The PDK used here is IHP SG13G2 with a modified .lib file: the timing, capacitance and power values were changed, while the .lef, .gds and wire RC files are unchanged. All results below are for the modified .lib, and differ from what the original PDK gives.

$ cat src/rtl/smvm_stream_tx.sv
// Loads one sparse matrix and one dense vector, then on start streams them out with no gaps.
// Order is header, vector, val/col pairs, terminator; the header is driven the cycle after start and done one cycle after the terminator; no backpressure.
module smvm_stream_tx #(
    parameter int MAX_NNZ = 32,
    parameter int AW      = $clog2(MAX_NNZ)
) (
    input  logic          clk,
    input  logic          rst_n,
    input  logic [7:0]    cfg_rows,
    input  logic [2:0]    cfg_cols,
    input  logic [AW:0]   nz_count,
    input  logic          start,
    input  logic          vec_wr_en,
    input  logic [2:0]    vec_wr_addr,
    input  logic [7:0]    vec_wr_data,
    input  logic          nz_wr_en,
    input  logic [AW-1:0] nz_wr_addr,
    input  logic [11:0]   nz_wr_data,
    output logic [7:0]    val_out,
    output logic [2:0]    col_out,
    output logic          ipv_out,
    output logic          busy,
    output logic          done,
    output logic          err
);

    typedef enum logic [2:0] {IDLE, HDR, VEC, NZ_VAL, NZ_COL, TERM, FIN} state_t;

    state_t      state, state_n;
    logic [7:0]  vec_mem [8];
    logic [11:0] nz_mem  [MAX_NNZ];

    logic [7:0]  rows_q, rows_n;
    logic [2:0]  cols_q, cols_n;
    logic [AW:0] cnt_q, cnt_n;
    logic [2:0]  vec_idx, vec_idx_n, vec_idx_p1;
    logic [AW:0] nz_idx, nz_idx_n, nz_idx_p1, nz_next;
    logic [8:0]  rs_cnt, rs_cnt_n;
    logic        err_flag, err_flag_n;
    logic [7:0]  val_n;
    logic [2:0]  col_n;
    logic        ipv_n, busy_n, done_n, err_n;
    logic        nz_enter, cfg_bad;
    logic [AW-1:0] rd_addr;
    logic [11:0] ent;

    always_ff @(posedge clk or negedge rst_n) begin
        if (!rst_n) begin
            for (int i = 0; i < 8; i++)       vec_mem[i] <= '0;
            for (int i = 0; i < MAX_NNZ; i++) nz_mem[i]  <= '0;
        end else if (state == IDLE) begin
            if (vec_wr_en) vec_mem[vec_wr_addr] <= vec_wr_data;
            if (nz_wr_en)  nz_mem[nz_wr_addr]   <= nz_wr_data;
        end
    end

    assign vec_idx_p1 = vec_idx + 3'd1;
    assign nz_idx_p1  = nz_idx + (AW+1)'(1);
    assign cfg_bad    = (cfg_rows == 8'd0) || (cfg_cols == 3'd0) || (nz_count == '0) ||
                        (nz_count > (AW+1)'(MAX_NNZ));

    // Entry n is needed while in NZ_VAL; entry n+1 (or 0) is looked ahead from NZ_COL / VEC.
    always_comb begin
        rd_addr = '0;
        if (state == NZ_VAL)      rd_addr = nz_idx[AW-1:0];
        else if (state == NZ_COL) rd_addr = nz_idx_p1[AW-1:0];
    end
    assign ent = nz_mem[rd_addr];

    always_comb begin
        state_n    = state;
        rows_n     = rows_q;
        cols_n     = cols_q;
        cnt_n      = cnt_q;
        vec_idx_n  = vec_idx;
        nz_idx_n   = nz_idx;
        rs_cnt_n   = rs_cnt;
        err_flag_n = err_flag;
        val_n      = 8'd0;
        col_n      = 3'd0;
        ipv_n      = 1'b0;
        busy_n     = 1'b0;
        done_n     = 1'b0;
        err_n      = 1'b0;
        nz_enter   = 1'b0;
        nz_next    = '0;
        case (state)
            IDLE: if (start) begin
                rows_n     = cfg_rows;
                cols_n     = cfg_cols;
                cnt_n      = nz_count;
                vec_idx_n  = 3'd0;
                nz_idx_n   = '0;
                rs_cnt_n   = 9'd0;
                err_flag_n = 1'b0;
                if (cfg_bad) begin
                    state_n = FIN;
                    done_n  = 1'b1;
                    err_n   = 1'b1;
                end else begin
                    state_n = HDR;
                    busy_n  = 1'b1;
                    val_n   = cfg_rows;
                    col_n   = cfg_cols;
                end
            end
            HDR: begin
                state_n   = VEC;
                busy_n    = 1'b1;
                vec_idx_n = 3'd0;
                val_n     = vec_mem[0];
            end
            VEC: begin
                busy_n = 1'b1;
                if ({1'b0, vec_idx} + 4'd1 < {1'b0, cols_q}) begin
                    vec_idx_n = vec_idx_p1;
                    val_n     = vec_mem[vec_idx_p1];
                end else begin
                    nz_enter = 1'b1;
                end
            end
            NZ_VAL: begin
                state_n = NZ_COL;
                busy_n  = 1'b1;
                col_n   = ent[10:8];
            end
            NZ_COL: begin
                busy_n = 1'b1;
                if (nz_idx_p1 == cnt_q) begin
                    state_n = TERM;
                end else begin
                    nz_enter = 1'b1;
                    nz_next  = nz_idx_p1;
                end
            end
            TERM: begin
                state_n = FIN;
                done_n  = 1'b1;
                err_n   = err_flag | (rs_cnt != {1'b0, rows_q});
            end
            FIN:     state_n = IDLE;
            default: state_n = IDLE;
        endcase

        // A zero value would look like the terminator downstream, so cut the stream there.
        if (nz_enter) begin
            busy_n   = 1'b1;
            nz_idx_n = nz_next;
            if (ent[7:0] == 8'd0) begin
                state_n    = TERM;
                err_flag_n = 1'b1;
            end else begin
                state_n  = NZ_VAL;
                val_n    = ent[7:0];
                ipv_n    = ent[11];
                rs_cnt_n = rs_cnt + {8'd0, ent[11]};
                if (nz_next == '0 && !ent[11]) err_flag_n = 1'b1;
            end
        end
    end

    always_ff @(posedge clk or negedge rst_n) begin
        if (!rst_n) begin
            state    <= IDLE;
            rows_q   <= '0;
            cols_q   <= '0;
            cnt_q    <= '0;
            vec_idx  <= '0;
            nz_idx   <= '0;
            rs_cnt   <= '0;
            err_flag <= 1'b0;
            val_out  <= '0;
            col_out  <= '0;
            ipv_out  <= 1'b0;
            busy     <= 1'b0;
            done     <= 1'b0;
            err      <= 1'b0;
        end else begin
            state    <= state_n;
            rows_q   <= rows_n;
            cols_q   <= cols_n;
            cnt_q    <= cnt_n;
            vec_idx  <= vec_idx_n;
            nz_idx   <= nz_idx_n;
            rs_cnt   <= rs_cnt_n;
            err_flag <= err_flag_n;
            val_out  <= val_n;
            col_out  <= col_n;
            ipv_out  <= ipv_n;
            busy     <= busy_n;
            done     <= done_n;
            err      <= err_n;
        end
    end

endmodule

$ cat config.mk
export PLATFORM = ihp-sg13g2
export DESIGN_NAME = smvm_stream_tx
export DESIGN_NICKNAME = d
export VERILOG_FILES = /design/src/rtl/smvm_stream_tx.sv
export SDC_FILE = /design/constraint.sdc
export NUM_CORES = 1
export LEC_CHECK = 0
export ABC_AREA = 1
export BUFFER_PORTS_ARGS = -buffer_cell sg13g2_buf_2
export CORE_AREA = 25 25 398 438
export CTS_CLUSTER_SIZE = 5
export DETAILED_ROUTE_END_ITERATION = 10
export DIE_AREA = 0 0 423 463
export LIB_FILES = /design/modified/sg13g2_stdcell_typ_1p20V_25C.lib
export PLACE_DENSITY = 0.49
export SLEW_MARGIN = 20
export SYNTH_ARGS = -nofsm -noshare
export SYNTH_HDL_FRONTEND = slang
export SYNTH_SLANG_ARGS = --single-unit
$ cat constraint.sdc
create_clock -name clk -period 6.85 [get_ports clk]
set_input_delay 0 -clock clk [delete_from_list [all_inputs] [get_ports clk]]
set_output_delay 0 -clock clk [all_outputs]
set_load 0.01 [all_outputs]
$ cat ihp-sg13g2_excerpts/config.mk
# Excerpt of ihp-sg13g2/config.mk
# The design's config.mk overrides what is set with ?=.
export DONT_USE_CELLS += \
sg13g2_lgcp_1 \
sg13g2_sighold \
sg13g2_slgcp_1 \
sg13g2_dfrbp_2
export IO_PLACER_V ?= Metal2
export IO_PLACER_H ?= Metal3
export CORE_MARGIN ?= 17.5
export PLACE_DENSITY ?= 0.65
export MIN_ROUTING_LAYER    ?= Metal2
export MAX_ROUTING_LAYER    ?= Metal5
$ cat ihp-sg13g2_excerpts/tech.lef
# Excerpt of ihp-sg13g2/lef/sg13g2_tech.lef
LAYER Metal2
  TYPE ROUTING ;
  DIRECTION VERTICAL ;
  PITCH 0.48 ;
  WIDTH 0.20 ;
END Metal2
LAYER Metal3
  TYPE ROUTING ;
  DIRECTION HORIZONTAL ;
  PITCH 0.42 ;
  WIDTH 0.20 ;
END Metal3
LAYER Metal4
  TYPE ROUTING ;
  DIRECTION VERTICAL ;
  PITCH 0.48 ;
  WIDTH 0.20 ;
END Metal4
LAYER Metal5
  TYPE ROUTING ;
  DIRECTION HORIZONTAL ;
  PITCH 0.42 ;
  WIDTH 0.20 ;
END Metal5
# Excerpt of ihp-sg13g2/lef/sg13g2_stdcell.lef
SITE CoreSite
  CLASS CORE ;
  SIZE 0.48 BY 3.78 ;
END CoreSite
$ cat ihp-sg13g2_excerpts/setRC.tcl
# Excerpt of ihp-sg13g2/setRC.tcl
# kohm/um and pF/um, for estimates until the routed wires are extracted.
set_layer_rc -layer Metal2 -resistance 2.53519E-03 -capacitance 1.69121E-04
set_layer_rc -layer Metal3 -resistance 1.54329E-03 -capacitance 1.82832E-04
set_layer_rc -layer Metal4 -resistance 6.31424E-04 -capacitance 1.66454E-04
set_layer_rc -layer Metal5 -resistance 6.84051E-04 -capacitance 8.57431E-05
set_wire_rc -signal -resistance 2.07259E-03 -capacitance 1.73072E-04
set_wire_rc -clock -resistance 2.48603E-03 -capacitance 1.44812E-04
$ cat ihp-sg13g2_excerpts/modified/cells.lib
/* Modified .lib (not the original IHP SG13G2 values) */
/* Excerpt of the modified library that the flow read. It holds, for a selection of cell families,
   the type with the most total area after synthesis (run 1). It also covers part of the worst setup
   path after synthesis (run 1). Some of that path's arcs have their delay table, with only the
   index points near the path's slews and loads. The other tables are samples, cut to their first
   index points. Other cells, attributes and tables are omitted. */
/* /design/modified/sg13g2_stdcell_typ_1p20V_25C.lib (modified) */
library (sg13g2_stdcell_typ_1p20V_25C) {
  delay_model : table_lookup;
  capacitive_load_unit (1,pf);
  leakage_power_unit : "1pW";
  time_unit : "1ns";
  voltage_unit : "1V";
  nom_voltage : 1.2;
  power_lut_template (POWER_7x7ds1) {
    variable_1 : input_transition_time;
    variable_2 : total_output_net_capacitance;
  }
  lu_table_template (TIMING_DELAY_7x7ds1) {
    variable_1 : input_net_transition;
    variable_2 : total_output_net_capacitance;
  }
  power_lut_template (passive_POWER_7x1ds1) {
    variable_1 : input_transition_time;
  }
  cell (sg13g2_a221oi_1) {
    area : 14.5152;
    cell_leakage_power : 236.784;
    pin (Y) {
      direction : "output";
      function : "!((A1*A2)+(B1*B2)+C1)";
      timing () {
        related_pin : "A1";
        timing_sense : negative_unate;
        timing_type : combinational;
        cell_rise (TIMING_DELAY_7x7ds1) {
          index_1 ("0.0186, 0.0966");
          index_2 ("0.001, 0.0234");
          values ( \
            "0.161253, 0.464099", \
            "0.204057, 0.510078" \
          );
        }
      }
    }
    pin (A1) {
      direction : "input";
      capacitance : 0.00397518;
      rise_capacitance : 0.00394128;
      fall_capacitance : 0.00400908;
    }
    pin (A2) {
      direction : "input";
      capacitance : 0.00402331;
      rise_capacitance : 0.00408802;
      fall_capacitance : 0.00395861;
    }
    pin (B1) {
      direction : "input";
      capacitance : 0.00391887;
      rise_capacitance : 0.00390772;
      fall_capacitance : 0.00393002;
    }
    pin (B2) {
      direction : "input";
      capacitance : 0.00404759;
      rise_capacitance : 0.00413423;
      fall_capacitance : 0.00396096;
    }
    pin (C1) {
      direction : "input";
      capacitance : 0.00382691;
      rise_capacitance : 0.00393072;
      fall_capacitance : 0.0037231;
    }
  }
  cell (sg13g2_and2_1) {
    area : 9.072;
    cell_leakage_power : 262.835;
    pin (X) {
      direction : "output";
      function : "(A*B)";
      timing () {
        related_pin : "A";
        timing_sense : positive_unate;
        timing_type : combinational;
        cell_rise (TIMING_DELAY_7x7ds1) {
          index_1 ("0.0186, 0.0966");
          index_2 ("0.001, 0.0234, 0.039");
          values ( \
            "0.0696124, 0.141836, 0.187724", \
            "0.103412, 0.176657, 0.222466" \
          );
        }
      }
    }
    pin (A) {
      direction : "input";
      capacitance : 0.00371214;
      rise_capacitance : 0.00371478;
      fall_capacitance : 0.00370948;
    }
    pin (B) {
      direction : "input";
      capacitance : 0.00370274;
      rise_capacitance : 0.00378067;
      fall_capacitance : 0.0036248;
    }
  }
  cell (sg13g2_buf_1) {
    area : 7.2576;
    cell_leakage_power : 140.103;
    pin (X) {
      direction : "output";
      function : "A";
    }
    pin (A) {
      direction : "input";
      capacitance : 0.002535;
      rise_capacitance : 0.00256786;
      fall_capacitance : 0.00250214;
    }
  }
  cell (sg13g2_buf_16) {
    area : 45.36;
    pin (X) {
      direction : "output";
      function : "A";
      timing () {
        related_pin : "A";
        timing_sense : positive_unate;
        timing_type : combinational;
        cell_rise (TIMING_DELAY_7x7ds1) {
          index_1 ("0.0186, 0.0966, 0.174");
          index_2 ("0.001, 0.3744");
          values ( \
            "0.0638053, 0.148134", \
            "0.106715, 0.192405", \
            "0.13455, 0.222537" \
          );
        }
      }
    }
    pin (A) {
      direction : "input";
      capacitance : 0.0190959;
      rise_capacitance : 0.0194161;
      fall_capacitance : 0.0187757;
    }
  }
  cell (sg13g2_dfrbpq_1) {
    area : 48.9888;
    cell_leakage_power : 903.613;
    pin (Q) {
      direction : "output";
      function : "IQ";
      timing () {
        related_pin : "CLK";
        timing_sense : non_unate;
        timing_type : rising_edge;
        cell_fall (TIMING_DELAY_7x7ds1) {
          index_1 ("0.0186, 0.0966");
          index_2 ("0.001, 0.0234");
          values ( \
            "0.202113, 0.273945", \
            "0.251381, 0.323377" \
          );
        }
      }
    }
    pin (CLK) {
      direction : "input";
      capacitance : 0.00274198;
      rise_capacitance : 0.00293966;
      fall_capacitance : 0.00251136;
      internal_power () {
        rise_power (passive_POWER_7x1ds1) {
          index_1 ("0.0186, 0.0966, 0.174");
          values ( \
            "0.0104945, 0.0101275, 0.0101526" \
          );
        }
      }
    }
    pin (D) {
      direction : "input";
      capacitance : 0.00140542;
      rise_capacitance : 0.00139543;
      fall_capacitance : 0.00141542;
    }
    pin (RESET_B) {
      direction : "input";
      capacitance : 0.00503579;
      rise_capacitance : 0.00504562;
      fall_capacitance : 0.0050276;
    }
    ff (IQ,IQN) {
      clear : "RESET_B'";
      clocked_on : "CLK";
      next_state : "D";
    }
  }
  cell (sg13g2_inv_1) {
    area : 5.4432;
    cell_leakage_power : 149.318;
    pin (Y) {
      direction : "output";
      function : "!(A)";
      timing () {
        related_pin : "A";
        timing_sense : negative_unate;
        timing_type : combinational;
        cell_fall (TIMING_DELAY_7x7ds1) {
          index_1 ("0.0186, 0.0966");
          index_2 ("0.001, 0.0234, 0.039");
          values ( \
            "0.0194861, 0.0707052, 0.104476", \
            "0.0388905, 0.115493, 0.152372" \
          );
        }
      }
    }
    pin (A) {
      direction : "input";
      capacitance : 0.00378503;
      rise_capacitance : 0.00385334;
      fall_capacitance : 0.00371674;
    }
  }
  cell (sg13g2_mux2_1) {
    area : 18.144;
    cell_leakage_power : 458.191;
    pin (X) {
      direction : "output";
      function : "(!S*A0)+(S*A1)";
      timing () {
        related_pin : "A0";
        timing_sense : positive_unate;
        timing_type : combinational;
        cell_rise (TIMING_DELAY_7x7ds1) {
          index_1 ("0.0186, 0.0966, 0.174");
          index_2 ("0.001, 0.0234, 0.039");
          values ( \
            "0.0676534, 0.128128, 0.16614", \
            "0.0980647, 0.158824, 0.196918", \
            "0.118759, 0.180283, 0.2185" \
          );
        }
      }
    }
    pin (A0) {
      direction : "input";
      capacitance : 0.00386496;
      rise_capacitance : 0.00392398;
      fall_capacitance : 0.00380593;
    }
    pin (A1) {
      direction : "input";
      capacitance : 0.00400961;
      rise_capacitance : 0.00406839;
      fall_capacitance : 0.00395082;
    }
    pin (S) {
      direction : "input";
      capacitance : 0.00701993;
      rise_capacitance : 0.00708426;
      fall_capacitance : 0.0069556;
    }
  }
  cell (sg13g2_nand2_1) {
    area : 7.2576;
    cell_leakage_power : 112.931;
    pin (Y) {
      direction : "output";
      function : "!(A*B)";
      timing () {
        related_pin : "A";
        timing_sense : negative_unate;
        timing_type : combinational;
        cell_fall (TIMING_DELAY_7x7ds1) {
          index_1 ("0.0186, 0.0966");
          index_2 ("0.0234, 0.039, 0.0648");
          values ( \
            "0.119176, 0.180368, 0.281405", \
            "0.158975, 0.22097, 0.322161" \
          );
        }
      }
      internal_power () {
        related_pin : "B";
        rise_power (POWER_7x7ds1) {
          index_1 ("0.0186, 0.0966, 0.174");
          index_2 ("0.001, 0.0234, 0.039");
          values ( \
            "0.00161125, 0.00173311, 0.00171273", \
            "0.00148524, 0.00162067, 0.00162496", \
            "0.00158133, 0.00156973, 0.00160038" \
          );
        }
      }
    }
    pin (A) {
      direction : "input";
      capacitance : 0.00383829;
      rise_capacitance : 0.00389376;
      fall_capacitance : 0.00378281;
    }
    pin (B) {
      direction : "input";
      capacitance : 0.0039609;
      rise_capacitance : 0.00411772;
      fall_capacitance : 0.00380407;
    }
  }
  cell (sg13g2_nand2_2) {
    area : 10.8864;
    pin (Y) {
      direction : "output";
      function : "!(A*B)";
      timing () {
        related_pin : "A";
        timing_sense : negative_unate;
        timing_type : combinational;
        cell_fall (TIMING_DELAY_7x7ds1) {
          index_1 ("0.0186, 0.0966");
          index_2 ("0.001, 0.0468");
          values ( \
            "0.0266486, 0.123348", \
            "0.0467176, 0.16309" \
          );
        }
      }
    }
    pin (A) {
      direction : "input";
      capacitance : 0.00743685;
      rise_capacitance : 0.00756001;
      fall_capacitance : 0.00731371;
    }
    pin (B) {
      direction : "input";
      capacitance : 0.00759846;
      rise_capacitance : 0.00791657;
      fall_capacitance : 0.00728035;
    }
  }
  cell (sg13g2_nand3_1) {
    area : 9.072;
    pin (Y) {
      direction : "output";
      function : "!(A*B*C)";
      timing () {
        related_pin : "B";
        timing_sense : negative_unate;
        timing_type : combinational;
        cell_rise (TIMING_DELAY_7x7ds1) {
          index_1 ("0.0186, 0.0966");
          index_2 ("0.001, 0.0234");
          values ( \
            "0.0283557, 0.0893715", \
            "0.0547651, 0.130966" \
          );
        }
      }
    }
    pin (A) {
      direction : "input";
      capacitance : 0.00383009;
      rise_capacitance : 0.00387793;
      fall_capacitance : 0.00378225;
    }
    pin (B) {
      direction : "input";
      capacitance : 0.00400262;
      rise_capacitance : 0.00414283;
      fall_capacitance : 0.00386241;
    }
    pin (C) {
      direction : "input";
      capacitance : 0.0039623;
      rise_capacitance : 0.00412333;
      fall_capacitance : 0.00380126;
    }
  }
  cell (sg13g2_nor2_1) {
    area : 7.2576;
    cell_leakage_power : 178.286;
    pin (Y) {
      direction : "output";
      function : "!(A+B)";
      timing () {
        related_pin : "A";
        timing_sense : negative_unate;
        timing_type : combinational;
        cell_rise (TIMING_DELAY_7x7ds1) {
          index_1 ("0.0186, 0.0966, 0.174");
          index_2 ("0.001, 0.0234, 0.039");
          values ( \
            "0.0671166, 0.276667, 0.420314", \
            "0.104977, 0.326464, 0.470594", \
            "0.125549, 0.369914, 0.515882" \
          );
        }
      }
    }
    pin (A) {
      direction : "input";
      capacitance : 0.00319271;
      rise_capacitance : 0.00316279;
      fall_capacitance : 0.00322264;
    }
    pin (B) {
      direction : "input";
      capacitance : 0.00306501;
      rise_capacitance : 0.00314241;
      fall_capacitance : 0.00298761;
    }
  }
  cell (sg13g2_o21ai_1) {
    area : 9.072;
    cell_leakage_power : 151.968;
    pin (Y) {
      direction : "output";
      function : "!((A1+A2)*B1)";
      timing () {
        related_pin : "A1";
        timing_sense : negative_unate;
        timing_type : combinational;
        cell_rise (TIMING_DELAY_7x7ds1) {
          index_1 ("0.0186, 0.0966, 0.174");
          index_2 ("0.001, 0.0234");
          values ( \
            "0.104273, 0.348858", \
            "0.148743, 0.39941", \
            "0.177659, 0.442673" \
          );
        }
      }
      internal_power () {
        related_pin : "B1";
        rise_power (POWER_7x7ds1) {
          index_1 ("0.0186, 0.0966, 0.174");
          index_2 ("0.001, 0.0234");
          values ( \
            "0.00122556, 0.00159721", \
            "0.00111457, 0.0014264", \
            "0.00122187, 0.00132172" \
          );
        }
      }
    }
    pin (A1) {
      direction : "input";
      capacitance : 0.00451788;
      rise_capacitance : 0.004642;
      fall_capacitance : 0.00439375;
    }
    pin (A2) {
      direction : "input";
      capacitance : 0.0044764;
      rise_capacitance : 0.0047269;
      fall_capacitance : 0.0042259;
    }
    pin (B1) {
      direction : "input";
      capacitance : 0.0043009;
      rise_capacitance : 0.00442149;
      fall_capacitance : 0.00418032;
    }
  }
  cell (sg13g2_xnor2_1) {
    area : 14.5152;
    cell_leakage_power : 344.738;
    pin (Y) {
      direction : "output";
      function : "!(A^B)";
      timing () {
        related_pin : "A";
        timing_sense : non_unate;
        timing_type : combinational;
        cell_rise (TIMING_DELAY_7x7ds1) {
          index_1 ("0.0186, 0.0966");
          index_2 ("0.001, 0.0234");
          values ( \
            "0.0712589, 0.244204", \
            "0.107339, 0.286344" \
          );
        }
      }
    }
    pin (A) {
      direction : "input";
      capacitance : 0.00775807;
      rise_capacitance : 0.00780387;
      fall_capacitance : 0.00771227;
    }
    pin (B) {
      direction : "input";
      capacitance : 0.00702187;
      rise_capacitance : 0.00705126;
      fall_capacitance : 0.00699247;
    }
  }
}
The following results are with the modified .lib, not the original.
======== Word level (Yosys, flattened, before mapping) ========
Cells that the tools add are included.
cells by class
  $add $sub $neg .......................... 4
  bitwise gates (word level) .............. 5
  $lt $le $gt $ge ......................... 8
  reduce and logical (&&, ||, !) cells .... 23
  equal/unequal tests ..................... 12
  mux-type cells .......................... 59
operators by type and width
  operator                                                  count
  384-bit bitwise mux                                       1
  64-bit bitwise mux                                        1
  8-bit two-way mux                                         8
  12-bit binary-select mux with 5-bit select                1
  12-bit demux with 5-bit select                            1
  12-bit two-way mux                                        3
  9-bit two-way mux                                         4
  6-bit two-way mux                                         5
  3-bit two-way mux                                         9
  8-bit binary-select mux with 3-bit select                 1
  8-bit demux with 3-bit select                             1
  8-bit case mux with 3 select lines                        1
  3-bit case mux with 6 select lines                        1
  8-bit zero test                                           2
  1-bit two-way mux                                         14
  6-bit greater-or-equal comparator, second input constant  2
  6-bit zero test                                           2
  5-bit NOT with 6-bit output                               2
  5-bit two-way mux                                         2
  9-bit by 1-bit adder with 9-bit output                    1
  9-bit by 8-bit inequality test with 1-bit output          1
  3-bit case mux with 3 select lines                        1
  4-bit greater-or-equal comparator, second input constant  2
  3-bit NOT with 4-bit output                               2
  other kinds (26)                                          43
word-level totals
  output and inout bits ................... 15
  register bits ........................... 502
  input port bits ......................... 50

======== Depth between registers and ports, before layout ========
Gate-level depths: netlist (run 1).
  word-level depth ........................ 12
  gate-level depth with buffers ........... 27
  gate-level depth less buffers ........... 23

======== Worst setup path after synthesis (run 1) ========
OpenSTA, ideal clock, no wires.
  kind .................................... register to register
  from .................................... register state[2]
  to ...................................... register rs_cnt[7]
  arrival time ............................ 2.096 ns
  cell stages (with the launch flop) ...... 28
  required time ........................... 6.699 ns
  clock period less this slack ............ 2.247 ns
  buffers on the path ..................... 7
  slack ................................... 4.603 ns
  cell sequence ........................... dfrbpq_1 > buf_8 > inv_4 > nand3_1 > buf_4 > inv_4 > nand2_1 > nand2_2 > buf_8 > buf_16 > buf_16 > buf_16 > buf_16 > nand2_2 > nand3_1 > nand3_1 > nand3_1 > nand3_1 > nand2_2 > nand2_2 > inv_2 > nand3_1 > inv_2 > nand3_1 > nand2_1 > nand2_2 > nand2_1 > inv_1
between the ends
  longest elaborated chain between the ends .. 10
ends and longest elaborated chain
  item                                                                       RTL line  source
  start: declaration                                                         29        state_t state, state_n;
  start signal: assignment                                                   179       state <= state_n;
  3-bit == test                                                              66, 87
  5-bit two-way mux                                                          66        else if (state == NZ_COL) rd_addr = nz_idx_p1[AW-1:0];
  5-bit two-way mux                                                          65        if (state == NZ_VAL) rd_addr = nz_idx[AW-1:0];
  5-bit NOT with 6-bit output (not written as such)                          68        assign ent = nz_mem[rd_addr];
  12-bit binary-select mux with 5-bit select                                 68
  12-bit two-way mux (not written as such) (2 in series)                     68
  9-bit by 1-bit adder with 9-bit output or 8-bit zero test (tied branches)  156, 149
  9-bit two-way mux                                                          149       if (ent[7:0] == 8'd0) begin
  9-bit two-way mux *                                                        146       if (nz_enter) begin
  net rs_cnt_n[7]                                                            38        logic [8:0] rs_cnt, rs_cnt_n;
  end signal: assignment                                                     185       rs_cnt <= rs_cnt_n;
  end: declaration                                                           38
The timed path passes the listed nets; every way through them passes the cells marked *. The select of a mux whose other input is x is not followed.
A chain may end at the register's enable or synchronous reset.

======== Worst setup path in the final report (run 1) ========
  from .................................... register state[0]
  to ...................................... register rs_cnt[4]
The elaborated chain is that of the path after synthesis.

======== Cells and area after synthesis (run 1), for the excerpt's cell types ========
cells by type
  library cell      count  total area (um2)
  dfrbpq_1          502    24592.4
  nand2_1           786    5704.5
  o21ai_1           565    5125.7
  nand3_1           425    3855.6
  buf_1             171    1241.0
  inv_1             136    740.3
  a221oi_1          17     246.8
  buf_16            5      226.8
  nand2_2           19     206.8
  xnor2_1           5      72.6
  nor2_1            6      43.5
  mux2_1            2      36.3
  and2_1            2      18.1
  other types (17)  320    3494.5
  total             2961   45604.9

======== Slew, load and delay along the worst setup path after synthesis (run 1) ========
OpenSTA, ideal clock, no wires.
launch
  kind .................................... register to register
  launch clock arrival .................... 0.0000 ns
arc by arc
  library cell    pins      transitions   slew at the input (ns)  load (pF)  arc delay (ns)  arrival at the output (ns)
  dfrbpq_1        CLK to Q  rise to fall  0.0000                  0.0094     0.2174          0.2174
  buf_8           A to X    fall to fall  0.0507                  0.0332     0.1023          0.3197
  inv_4           A to Y    fall to rise  0.0330                  0.0163     0.0308          0.3505
  nand3_1         A to Y    rise to fall  0.0262                  0.0040     0.0620          0.4125
  buf_4           A to X    fall to fall  0.0563                  0.0264     0.1120          0.5245
  inv_4           A to Y    fall to rise  0.0410                  0.0280     0.0420          0.5666
  nand2_1         A to Y    rise to fall  0.0387                  0.0244     0.1336          0.7001
  nand2_2         B to Y    fall to rise  0.1413                  0.0098     0.0716          0.7717
  buf_8           A to X    rise to rise  0.0528                  0.0691     0.1132          0.8849
  buf_16          A to X    rise to rise  0.0553                  0.0545     0.0961          0.9811
  buf_16          A to X    rise to rise  0.0331                  0.0593     0.0850          1.0660
  buf_16          A to X    rise to rise  0.0333                  0.0565     0.0845          1.1505
  [4 not listed]  --        --            --                      --         --              --
  nand3_1         B to Y    fall to rise  0.0573                  0.0041     0.0510          1.4331
  nand3_1         C to Y    rise to fall  0.0463                  0.0073     0.1006          1.5337
  nand2_2         B to Y    fall to rise  0.0879                  0.0310     0.0961          1.6298
  nand2_2         A to Y    rise to fall  0.0818                  0.0074     0.0585          1.6883
  inv_2           A to Y    fall to rise  0.0647                  0.0121     0.0462          1.7345
  nand3_1         A to Y    rise to fall  0.0392                  0.0074     0.0866          1.8211
  inv_2           A to Y    fall to rise  0.0926                  0.0083     0.0465          1.8675
  nand3_1         B to Y    rise to fall  0.0371                  0.0038     0.0735          1.9410
  nand2_1         A to Y    fall to rise  0.0606                  0.0076     0.0540          1.9950
  nand2_2         A to Y    rise to fall  0.0496                  0.0038     0.0410          2.0360
  nand2_1         B to Y    fall to rise  0.0288                  0.0038     0.0368          2.0728
  inv_1           A to Y    rise to fall  0.0298                  0.0014     0.0233          2.0960
at the end point
  arrival time ............................ 2.0960 ns
  required time ........................... 6.6989 ns
  slack ................................... 4.6028 ns

The following results are with the modified .lib, not the original.
==> flow_metrics.env, run 1 <==
export IMPL_h_tree_depth=4
export IMPL_ys_types=30
export IMPL_clkLatencyLatePin_ps=420
export IMPL_fin_crit_sh=0.626
export IMPL_finalHoldViolCount=0
export IMPL_p_comb_frac=0.197
export IMPL_remaining_drc_errors=0
export IMPL_maxCapViolCount=0
export IMPL_yosys_warnings=1
export IMPL_syn_inst=2961
export IMPL_power_internal_mw=7.03
export IMPL_status="complete, but fails checks"
export IMPL_p_leak_nw=9840
export IMPL_reg2reg_depth=25
export IMPL_rows=108
export IMPL_clock_skew_final_ps=11.6
export IMPL_maxSlewHeadroom=0.559
export IMPL_via_per_inst=6.39
export IMPL_period_minus_slack_ps=4290
export IMPL_nets=3359
export IMPL_numCtsBuffers=118
export IMPL_die_h_um=463
export IMPL_timing_final_max_slew_violations=0
export IMPL_holdPathStages=3
export IMPL_io_buffers=64
export IMPL_hpwlAfterDp_mm=79.7
export IMPL_antenna_found_initial=1
export IMPL_start_kind="flop"
export IMPL_p_clk_frac=0.276
export IMPL_setup_viol=0
export IMPL_overflow=0
export IMPL_layout_common_cells="nand2_1, o21ai_1, dfrbpq_1, nand3_1, buf_1"
export IMPL_hold_path_class="input port to flop"
export IMPL_clockRootBuffer="buf_16"
export IMPL_die_w_um=423
export IMPL_ys_seq_area_frac=0.539
export IMPL_drt_wl_total_mm=105
export IMPL_ir_drop_mv=6.06
export IMPL_grt_pass1_vias=21900
export IMPL_timing_setup_tns_ps=0
export IMPL_firstDrtPassIters=5
export IMPL_rrSetupSlack_ps=2560
export IMPL_dieArea_mm2=0.196
export IMPL_p_per_area_mw_per_mm2=188
export IMPL_drive_gt1_frac=0.0696
export IMPL_worstMarginPinSlew_ps=1100
export IMPL_clkSinkCount=502
export IMPL_path_class="flop to flop"
export IMPL_cts_tree="done"
export IMPL_syn_to_final_growth_pct=15.8
export IMPL_grt_pass1_wl_mm=158
export IMPL_end_kind="flop"
export IMPL_track_usage=0.0691
export IMPL_core_area_mm2=0.152
export IMPL_drtIter0Drc=1046
export IMPL_start_util=0.300
export IMPL_clkTransAtPathRegs_ps=30
export IMPL_synth_area_per_cell_um2=15.4
export IMPL_n_antenna_cell=0
export IMPL_io_pins=65
export IMPL_drt_antenna_violating_nets=0
export IMPL_netlist_area_mm2=0.0456
export IMPL_syn_nets=3011
export IMPL_drv_fanout=1
export IMPL_critPathArrivalTime_ps=4560
export IMPL_wl_per_cell_um=31.7
export IMPL_path_max_fanout=8
export IMPL_n_tap_cell=0
export IMPL_mostFrequentLayoutCell="nand2_1"
export IMPL_vias=21200
export IMPL_p_sw_mw=2.91
export IMPL_fmax_mhz=233
export IMPL_grt_max_degree=17
export IMPL_synth_seq_cells=502
export IMPL_worst_endpoint_required_ps=7120
export IMPL_p_sw_frac=0.293
export IMPL_rsz0062_at_grt="no"
export IMPL_gp_congestion=0.486
export IMPL_violations="max-fanout violations"
export IMPL_seq_power_share=0.527
export IMPL_clockBufferDepth=3
export IMPL_utilization=0.347
-- registers in the layout, indices dropped and copies added, names as in the netlist, 6 cells and up --
name     cells
cnt_q        6
val_out      8
vec_mem     64
nz_idx       6
nz_mem     384
rs_cnt       9
rows_q       8
-- layout make-up --
class	count	area [um2]
timing repair buffer	496	4120
fill	9840	99300
sequential	502	24600
inverter	150	875
multi-input combinational	2041	17300
clock buffer	130	5880
-- metrics by stage --
step | cells | instance area (um2) | total power, mW | hold WS [ps] | worst slack (ps)
3_3_place_gp | 3144 | 46200 | 7.22 | 217 | 2750
3_5_place_dp | 3144 | 46200 | 7.22 | 221 | 2570
2_1_floorplan | 2961 | 45600 | 6.60 | 127 | 4600
5_1_grt | 3319 | 52800 | 10.4 | 2.12 | 2190
4_1_cts | 3319 | 52800 | 9.98 | 2.10 | 2550
6_report | 3319 | 52800 | 9.95 | 44.5 | 2560
-- routing by layer --
metal | wire length [um] | vias up | track usage | share of wire
Metal1 | - | 10900 | - | -
Metal2 | 52400 | 10100 | 0.158 | 0.50
Metal3 | 50700 | 256 | 0.121 | 0.48
Metal4 | 2240 | 0 | 0.000719 | 0.021
Metal5 | 0 | - | 0 | 0
-- cells in the mapped netlist --
cell      instances  share of area
nand2b_1        169          0.034
nor2_2            3        0.00072
dfrbpq_1        502           0.54
a221oi_1         17         0.0054
and2_1            2        0.00040
a21oi_2           1        0.00032
inv_2             7         0.0011
inv_4             6         0.0014
a21oi_1          15         0.0030
inv_8             1        0.00040
nand3b_1          1        0.00028
xor2_1            5         0.0016
buf_1           171          0.027
and3_1            1        0.00028
nand4_1          10         0.0024
nor2_1            6        0.00095
buf_4            25         0.0080
nand3_1         425          0.085
nand2_1         786           0.13
buf_2            42         0.0084
xnor2_1           5         0.0016
nor3_1            2        0.00040
mux2_1            2        0.00080
inv_1           136          0.016
nand2_2          19         0.0045
o21ai_1         565           0.11
buf_16            5         0.0050
a21o_1            5         0.0014
buf_8            25          0.013
nor4_1            2        0.00048
-- cells by family after synthesis --
family	after synthesis	synth area share
xor gates and xnor gates	10	0.00318
and+or+nand+nor	1426	0.254
muxes	2	0.000796
DFF	502	0.539
buffers and inverters	418	0.0806
AOI/OAI and AO/OA	603	0.122
-- worst paths after layout --
check	end	from
max	rs_cnt[4]$_DFF_PN0_	state[0]$_DFFE_PN0P_
min	nz_mem[313]$_DFFE_PN0P_	nz_wr_data[1]
max reg2reg	rs_cnt[4]$_DFF_PN0_	state[0]$_DFFE_PN0P_
min reg2reg	nz_mem[294]$_DFFE_PN0P_	nz_mem[294]$_DFFE_PN0P_
max in group asynchronous	nz_mem[253]$_DFFE_PN0P_	rst_n
min in group asynchronous	nz_mem[331]$_DFFE_PN0P_	rst_n
-- power groups by stage --
stage / sequential (mW) / clock [mW] / combinational, mW
after detailed placement: 5.28 / 0 / 1.94
after CTS: 5.25 / 2.77 / 1.97
final: 5.25 / 2.75 / 1.96
after floorplan: 5.17 / 0 / 1.44
after global placement: 5.28 / 0 / 1.94
after global routing: 5.31 / 2.90 / 2.21
-- critical path: stages (launching register included) --
cell      delay, ps
dfrbpq_1        340
nand3_1         290
inv_4           110
nand2_1         230
nand2_2         200
buf_1           220
buf_1           230
buf_1           250
buf_1           340
buf_1           350
buf_1           280
nand3_1         130
nand3_1          70
nand2_1          60
inv_1            40
nand2_1          50
nand2_1          70
nand2_1          90
nor2_2          190
nand2_2         100
buf_1           180
nand2_1          80
nand2_1          60
nand2_1          50
nand2_1          70
inv_1            30
-- repair_timing --
action | in CTS | in global routing
hold buffers | 45 | 0
resized for setup | 0 | 0
setup buffers | 0 | 0
hold endpoints to repair | 94 | 0
(Power assumes the default switching activity.)
==> inputs of run 2 (changes only) <==
--- a/config.mk
+++ b/config.mk
@@ -5,14 +5,14 @@
 export SDC_FILE = /design/constraint.sdc
 export NUM_CORES = 1
 export LEC_CHECK = 0
-export ABC_AREA = 1
+export ABC_AREA = 0
 export BUFFER_PORTS_ARGS = -buffer_cell sg13g2_buf_2
 export CORE_AREA = 25 25 398 438
 export CTS_CLUSTER_SIZE = 5
 export DETAILED_ROUTE_END_ITERATION = 10
 export DIE_AREA = 0 0 423 463
 export LIB_FILES = /design/modified/sg13g2_stdcell_typ_1p20V_25C.lib
-export PLACE_DENSITY = 0.49
+export PLACE_DENSITY = 0.51
 export SLEW_MARGIN = 20
 export SYNTH_ARGS = -nofsm -noshare
 export SYNTH_HDL_FRONTEND = slang
==> constraint.sdc (replaced) <==
create_clock -name clk -period 3.8 [get_ports clk]
set_input_delay 0 -clock clk [delete_from_list [all_inputs] [get_ports clk]]
set_output_delay 0 -clock clk [all_outputs]
set_load 0.01 [all_outputs]
The following results are with the modified .lib, not the original.
==> flow_metrics.env, run 2 <==
export IMPL_status="complete, but fails checks"
export IMPL_violations="max-fanout violations"
export IMPL_dieArea_mm2=0.196
export IMPL_clkLatencyLatePin_ps=430
export IMPL_rows=108
export IMPL_worstMarginPinSlew_ps=913
export IMPL_cts_tree="done"
export IMPL_syn_to_final_growth_pct=16.9
export IMPL_maxCapViolCount=0
export IMPL_fin_crit_sh=0.977
export IMPL_clockRootBuffer="buf_16"
export IMPL_maxSlewHeadroom=0.636
export IMPL_dpl_cell_area_mm2=0.0465
export IMPL_core_area_mm2=0.152
export IMPL_grt_max_degree=17
export IMPL_utilization=0.350
export IMPL_clockBufferDepth=3
export IMPL_numCtsBuffers=118
export IMPL_synth_commonest_cells="dfrbpq_1, mux2_1, buf_1, o21ai_1, nand2_1"
export IMPL_final_cells=2435
export IMPL_clkSinkCount=502
export IMPL_start_util=0.300
export IMPL_metal3_length_mm=45.8
export IMPL_path_cells="nor2_1 -> buf_1 -> nand2_1 -> nor3_2 -> nor2_1 -> buf_1 -> nor3_2 -> a22oi_1 -> o21ai_1 -> nand2_1 -> or4_2 -> buf_4 -> nand3_1 -> mux2_1"
export IMPL_syn_nets=2133
export IMPL_antenna_found_initial=1
export IMPL_placed_cells=2251
export IMPL_setup_viol=0
export IMPL_worst_endpoint_required_ps=4070
export IMPL_grt_pass1_wl_mm=153
export IMPL_hp_start="vec_wr_addr[2]"
export IMPL_via_per_inst=7.23
export IMPL_grt_pass1_vias=18900
export IMPL_r2r_start="state[1]$_DFFE_PN0P_"
export IMPL_metal4_length_mm=4.18
export IMPL_hpwlAfterDp_mm=79.7
export IMPL_nets=2475
export IMPL_hold_path_class="input port to flop"
export IMPL_io_pins=65
export IMPL_drt_antenna_violating_nets=0
export IMPL_die_h_um=463
export IMPL_gp_congestion=0.504
export IMPL_start_kind="flop"
export IMPL_top_register="nz_mem"
export IMPL_wl_per_cell_um=42.8
export IMPL_syn_inst=2083
export IMPL_n_tap_cell=0
export IMPL_vias=17600
export IMPL_overflow=0
export IMPL_yosysTopAreaCell="dfrbpq_1"
export IMPL_netlist_area_mm2=0.0456
export IMPL_end_kind="flop"
export IMPL_ir_drop_mv=6.08
export IMPL_cpPeakStageDelay_ps=440
export IMPL_synth_seq_cells=502
export IMPL_wl_metal2_mm=54.3
export IMPL_setup_ws_ps=88.9
export IMPL_fmax_mhz=269
export IMPL_mostFrequentLayoutCell="dfrbpq_1"
export IMPL_cp_slowest_cell="or4_2"
export IMPL_critPathArrivalTime_ps=3980
export IMPL_rsz0062_at_grt="yes"
export IMPL_n_antenna_cell=0
export IMPL_ys_seq_area_frac=0.540
export IMPL_track_usage=0.0688
export IMPL_yosys_top_cells_area="dfrbpq_1, mux2_1, mux4_1"
export IMPL_layout_common_cells="dfrbpq_1, mux2_1, buf_1, o21ai_1, buf_16"
export IMPL_top_regs="nz_mem (384), vec_mem (64), rs_cnt (9)"
export IMPL_die_w_um=423
export IMPL_drive_gt1_frac=0.113
export IMPL_synth_top_cell_area_share=0.540
export IMPL_drtIter0Drc=1123
export IMPL_finalHoldViolCount=0
export IMPL_path_max_fanout=8
export IMPL_io_buffers=64
export IMPL_drt_wl_total_mm=104
export IMPL_timing_final_max_slew_violations=0
export IMPL_yosysMostFrequentCell="dfrbpq_1"
export IMPL_cp_startpoint="state[1]$_DFFE_PN0P_"
export IMPL_drv_fanout=1
export IMPL_firstDrtPassIters=5
export IMPL_period_minus_slack_ps=3710
export IMPL_clkTransAtPathRegs_ps=30
export IMPL_dp_slack_ps=-326
export IMPL_remaining_drc_errors=0
export IMPL_path_class="flop to flop"
export IMPL_final_area_mm2=0.0532
export IMPL_synth_area_per_cell_um2=21.9
export IMPL_largest_reg_flops=384
export IMPL_h_tree_depth=4
export IMPL_ys_types=40
export IMPL_p_per_area_mw_per_mm2=331
export IMPL_clock_skew_final_ps=13.4
export IMPL_synth_flop_cell="dfrbpq_1"
export IMPL_yosys_warnings=1
export IMPL_p_leak_nw=10000
[run 2: area by class of cell]
cell class	count	area [um2]
clock buffers	130	5880
inverters	70	388
flip-flops and latches	502	24600
repair buffers	469	4090
multi-input cells	1264	18300
fillers	9315	98800
[run 2: path summary, 6_finish.rpt]
path	cells past startpoint	endpoint	slack, ps
min in group asynchronous	2	nz_mem[157]$_DFFE_PN0P_	180
min reg2reg	1	nz_mem[196]$_DFFE_PN0P_	370
max reg2reg	14	rs_cnt[0]$_DFF_PN0_	90
max in group asynchronous	6	nz_mem[284]$_DFFE_PN0P_	2370
max	14	rs_cnt[0]$_DFF_PN0_	90
min	3	vec_mem[3]$_DFFE_PN0P_	140
[run 2: repair_timing]
action | 4_1_cts | 5_1_grt
hold buffers | 38 | 0
resized for setup | 7 | 15
setup endpoints to repair | 14 | 14
endpoints found under the hold margin | 178 | 0
cloned | 0 | 0
setup buffers | 2 | 14
pin swaps | 1 | 21
[run 2: metal layers]
metal / global-route usage / part of all wire
Metal2: 0.166 / 0.52
Metal3: 0.111 / 0.44
Metal4: 0.00381 / 0.040
Metal5: 0 / 0.000077
[run 2: kinds of logic after synthesis]
| family | count (synthesis) | synth area share |
|---|---|---|
| AND/OR/NAND/NOR | 393 | 0.0757 |
| buffers and inverters | 317 | 0.0601 |
| AO/OA/AOI/OAI | 310 | 0.0709 |
| flip-flops | 502 | 0.540 |
| XOR/XNOR | 19 | 0.00605 |
| multiplexers | 542 | 0.247 |
[run 2: critical path, delay by kind of cell, from the launching register on]
family / cells / cell delay [ps]
and+or+nand+nor: 8 / 1900
buffers and inverters: 3 / 710
AOI/OAI and AO/OA: 2 / 460
DFF: 1 / 320
muxes: 1 / 160
[run 2: metrics by stage]
stage	hold WS (ps)	total power [mW]	setup TNS [ps]
after detailed placement	220	12.7	-3450
after global routing	56.8	18.4	-26.7
final	144	17.6	0
after floorplan	127	11.6	0
after global placement	221	12.6	-3770
after CTS	79.7	17.7	0
[run 2: where the power goes]
| group | internal, mW | total (mW) | switching, mW |
|---|---|---|---|
| sequential | 8.83 | 9.55 | 0.715 |
| combinational | 1.12 | 3.16 | 2.03 |
| clock | 2.85 | 4.94 | 2.08 |
==> inputs of run 3 (changes only) <==
--- a/config.mk
+++ b/config.mk
@@ -11,7 +11,9 @@
 export CTS_CLUSTER_SIZE = 5
 export DETAILED_ROUTE_END_ITERATION = 10
 export DIE_AREA = 0 0 423 463
+export GPL_TIMING_DRIVEN = 0
 export LIB_FILES = /design/modified/sg13g2_stdcell_typ_1p20V_25C.lib
+export MAX_ROUTING_LAYER = Metal4
 export PLACE_DENSITY = 0.51
 export SLEW_MARGIN = 20
 export SYNTH_ARGS = -nofsm -noshare
The following results are with the modified .lib, not the original.
==> flow_metrics.env, run 3 (synthesized netlist as in run 2, its figures left out) <==
export IMPL_clock_skew_final_ps=12.2
export IMPL_critPathArrivalTime_ps=3950
export IMPL_clkSinkCount=502
export IMPL_track_usage=0.110
export IMPL_clkLatencyLatePin_ps=420
export IMPL_worstMarginPinSlew_ps=597
export IMPL_mostFrequentLayoutCell="dfrbpq_1"
export IMPL_syn_to_final_growth_pct=22.6
export IMPL_n_tap_cell=0
export IMPL_status="complete, but fails checks"
export IMPL_overflow=0
export IMPL_start_kind="flop"
export IMPL_drt_antenna_violating_nets=0
export IMPL_cp_startpoint="state[0]$_DFFE_PN0P_"
export IMPL_cp_slowest_cell="o21ai_1"
export IMPL_path_max_fanout=8
export IMPL_fmax_mhz=269
export IMPL_setup_ws_ps=83.6
export IMPL_cts_tree="done"
export IMPL_via_per_inst=7.26
export IMPL_remaining_drc_errors=0
export IMPL_maxCapViolCount=0
export IMPL_layout_common_cells="dfrbpq_1, mux2_1, buf_1, buf_16, o21ai_1"
export IMPL_finalHoldViolCount=0
export IMPL_timing_setup_tns_ps=0
export IMPL_p_leak_nw=9860
export IMPL_period_minus_slack_ps=3720
export IMPL_n_antenna_cell=0
export IMPL_worst_endpoint_required_ps=4030
export IMPL_wl_per_cell_um=47.8
export IMPL_drtIter0Drc=1289
export IMPL_drive_gt1_frac=0.140
export IMPL_dp_slack_ps=-2320
export IMPL_core_area_mm2=0.152
export IMPL_use_metal3=0.132
export IMPL_firstDrtPassIters=5
export IMPL_timing_final_max_slew_violations=0
export IMPL_top_regs="nz_mem (384), vec_mem (64), rs_cnt (9)"
export IMPL_r2r_start="state[0]$_DFFE_PN0P_"
export IMPL_drv_fanout=1
export IMPL_drt_wl_total_mm=124
export IMPL_io_buffers=39
export IMPL_clockRootBuffer="buf_16"
export IMPL_fin_crit_sh=0.978
export IMPL_clockBufferDepth=3
export IMPL_end_kind="flop"
export IMPL_path_class="flop to flop"
export IMPL_top_register="nz_mem"
export IMPL_critPathBufInv=14
export IMPL_grt_pass1_wl_mm=174
export IMPL_final_cells=2586
export IMPL_ir_drop_mv=4.60
export IMPL_crit_top_cell="buf_8"
export IMPL_rsz0062_at_grt="yes"
export IMPL_clkTransAtPathRegs_ps=30
export IMPL_vias=18800
export IMPL_io_pins=65
export IMPL_start_util=0.300
export IMPL_cpPeakStageDelay_ps=420
export IMPL_use_metal4=0.00387
export IMPL_p_per_area_mw_per_mm2=325
export IMPL_dieArea_mm2=0.196
export IMPL_busiest_layer="Metal2"
export IMPL_rows=108
export IMPL_nets=2626
export IMPL_antenna_found_initial=0
export IMPL_maxSlewHeadroom=0.762
export IMPL_grt_pass1_vias=19800
export IMPL_die_w_um=423
export IMPL_setup_viol=0
export IMPL_violations="max-fanout violations"
export IMPL_hpwlAfterDp_mm=95.7
export IMPL_die_h_um=463
export IMPL_largest_reg_flops=384
export IMPL_numCtsBuffers=118
export IMPL_hold_path_class="input port to flop"
export IMPL_grt_use_metal2=0.191
export IMPL_hp_start="nz_count[4]"
export IMPL_utilization=0.367
export IMPL_cpLargestDelayFamily="buffers and inverters"
export IMPL_h_tree_depth=4
export IMPL_placed_cells=2351
export IMPL_grt_max_degree=17
export IMPL_gp_congestion=0.585
[run 3: stage by stage]
stage / hold slack [ps] / area, um2 / total power, mW
finish: 232 / 55800 / 18.2
CTS: 153 / 55100 / 18.0
detailed placement: 218 / 47600 / 12.9
global placement: 215 / 45900 / 12.9
global route: 151 / 55800 / 18.8
floorplan: 127 / 45600 / 11.6
[run 3: layout make-up]
type	count	area (um2)
fill	9211	96200
sequential	502	24600
multi-input combinational	1264	18400
clock buffer	130	5880
timing repair buffer	384	4120
buffer	236	2470
inverter	70	394
[run 3: worst paths after layout]
check                                          end  slack (ps)  depth (start not counted)
hold / removal                cnt_q[4]$_DFFE_PN0P_         230                          3
setup / recovery               rs_cnt[7]$_DFF_PN0_          80                         25
min in group asynchronous   nz_mem[60]$_DFFE_PN0P_         340                          3
setup reg to reg               rs_cnt[7]$_DFF_PN0_          80                         25
hold reg to reg            nz_mem[197]$_DFFE_PN0P_         370                          1
max in group asynchronous  nz_mem[227]$_DFFE_PN0P_        2350                          6
[run 3: report_power, final]
part           total, mW  internal (mW)  switching, mW
clock               4.95           2.85           2.09
sequential          9.47           8.83          0.639
combinational       3.74           1.38           2.36
total               18.2           13.1           5.09
[run 3: worst reg2reg max path, stage delays in order (launching register included)]
cell and delay [ps]:
dfrbpq_2 240, buf_8 90, buf_8 100, nand3b_1 60, buf_4 130, buf_2 100
or2_1 90, buf_4 130, buf_8 120, and2_1 130, buf_8 110, buf_16 110
buf_16 110, buf_16 100, nor3_2 80, o21ai_1 420, a22oi_1 230, o21ai_1 130
buf_2 180, nand2_1 70, or4_1 240, buf_2 110, buf_8 90, buf_4 120
a22oi_1 150, o21ai_1 110
[run 3: timing repair]
action | 4_1_cts | 5_1_grt
pin swaps | 27 | 54
setup buffers | 45 | 34
gates resized for setup | 126 | 71
cloned | 0 | 0
endpoints found under the setup margin | 40 | 91
endpoints found under the hold margin | 149 | 0
hold buffers | 38 | 0
[run 3: metal layers]
metal / up-vias / routed length (um)
Metal5: - / 0
Metal4: 0 / 5530
Metal3: 535 / 55800
Metal2: 9322 / 62400
Metal1: 8923 / -
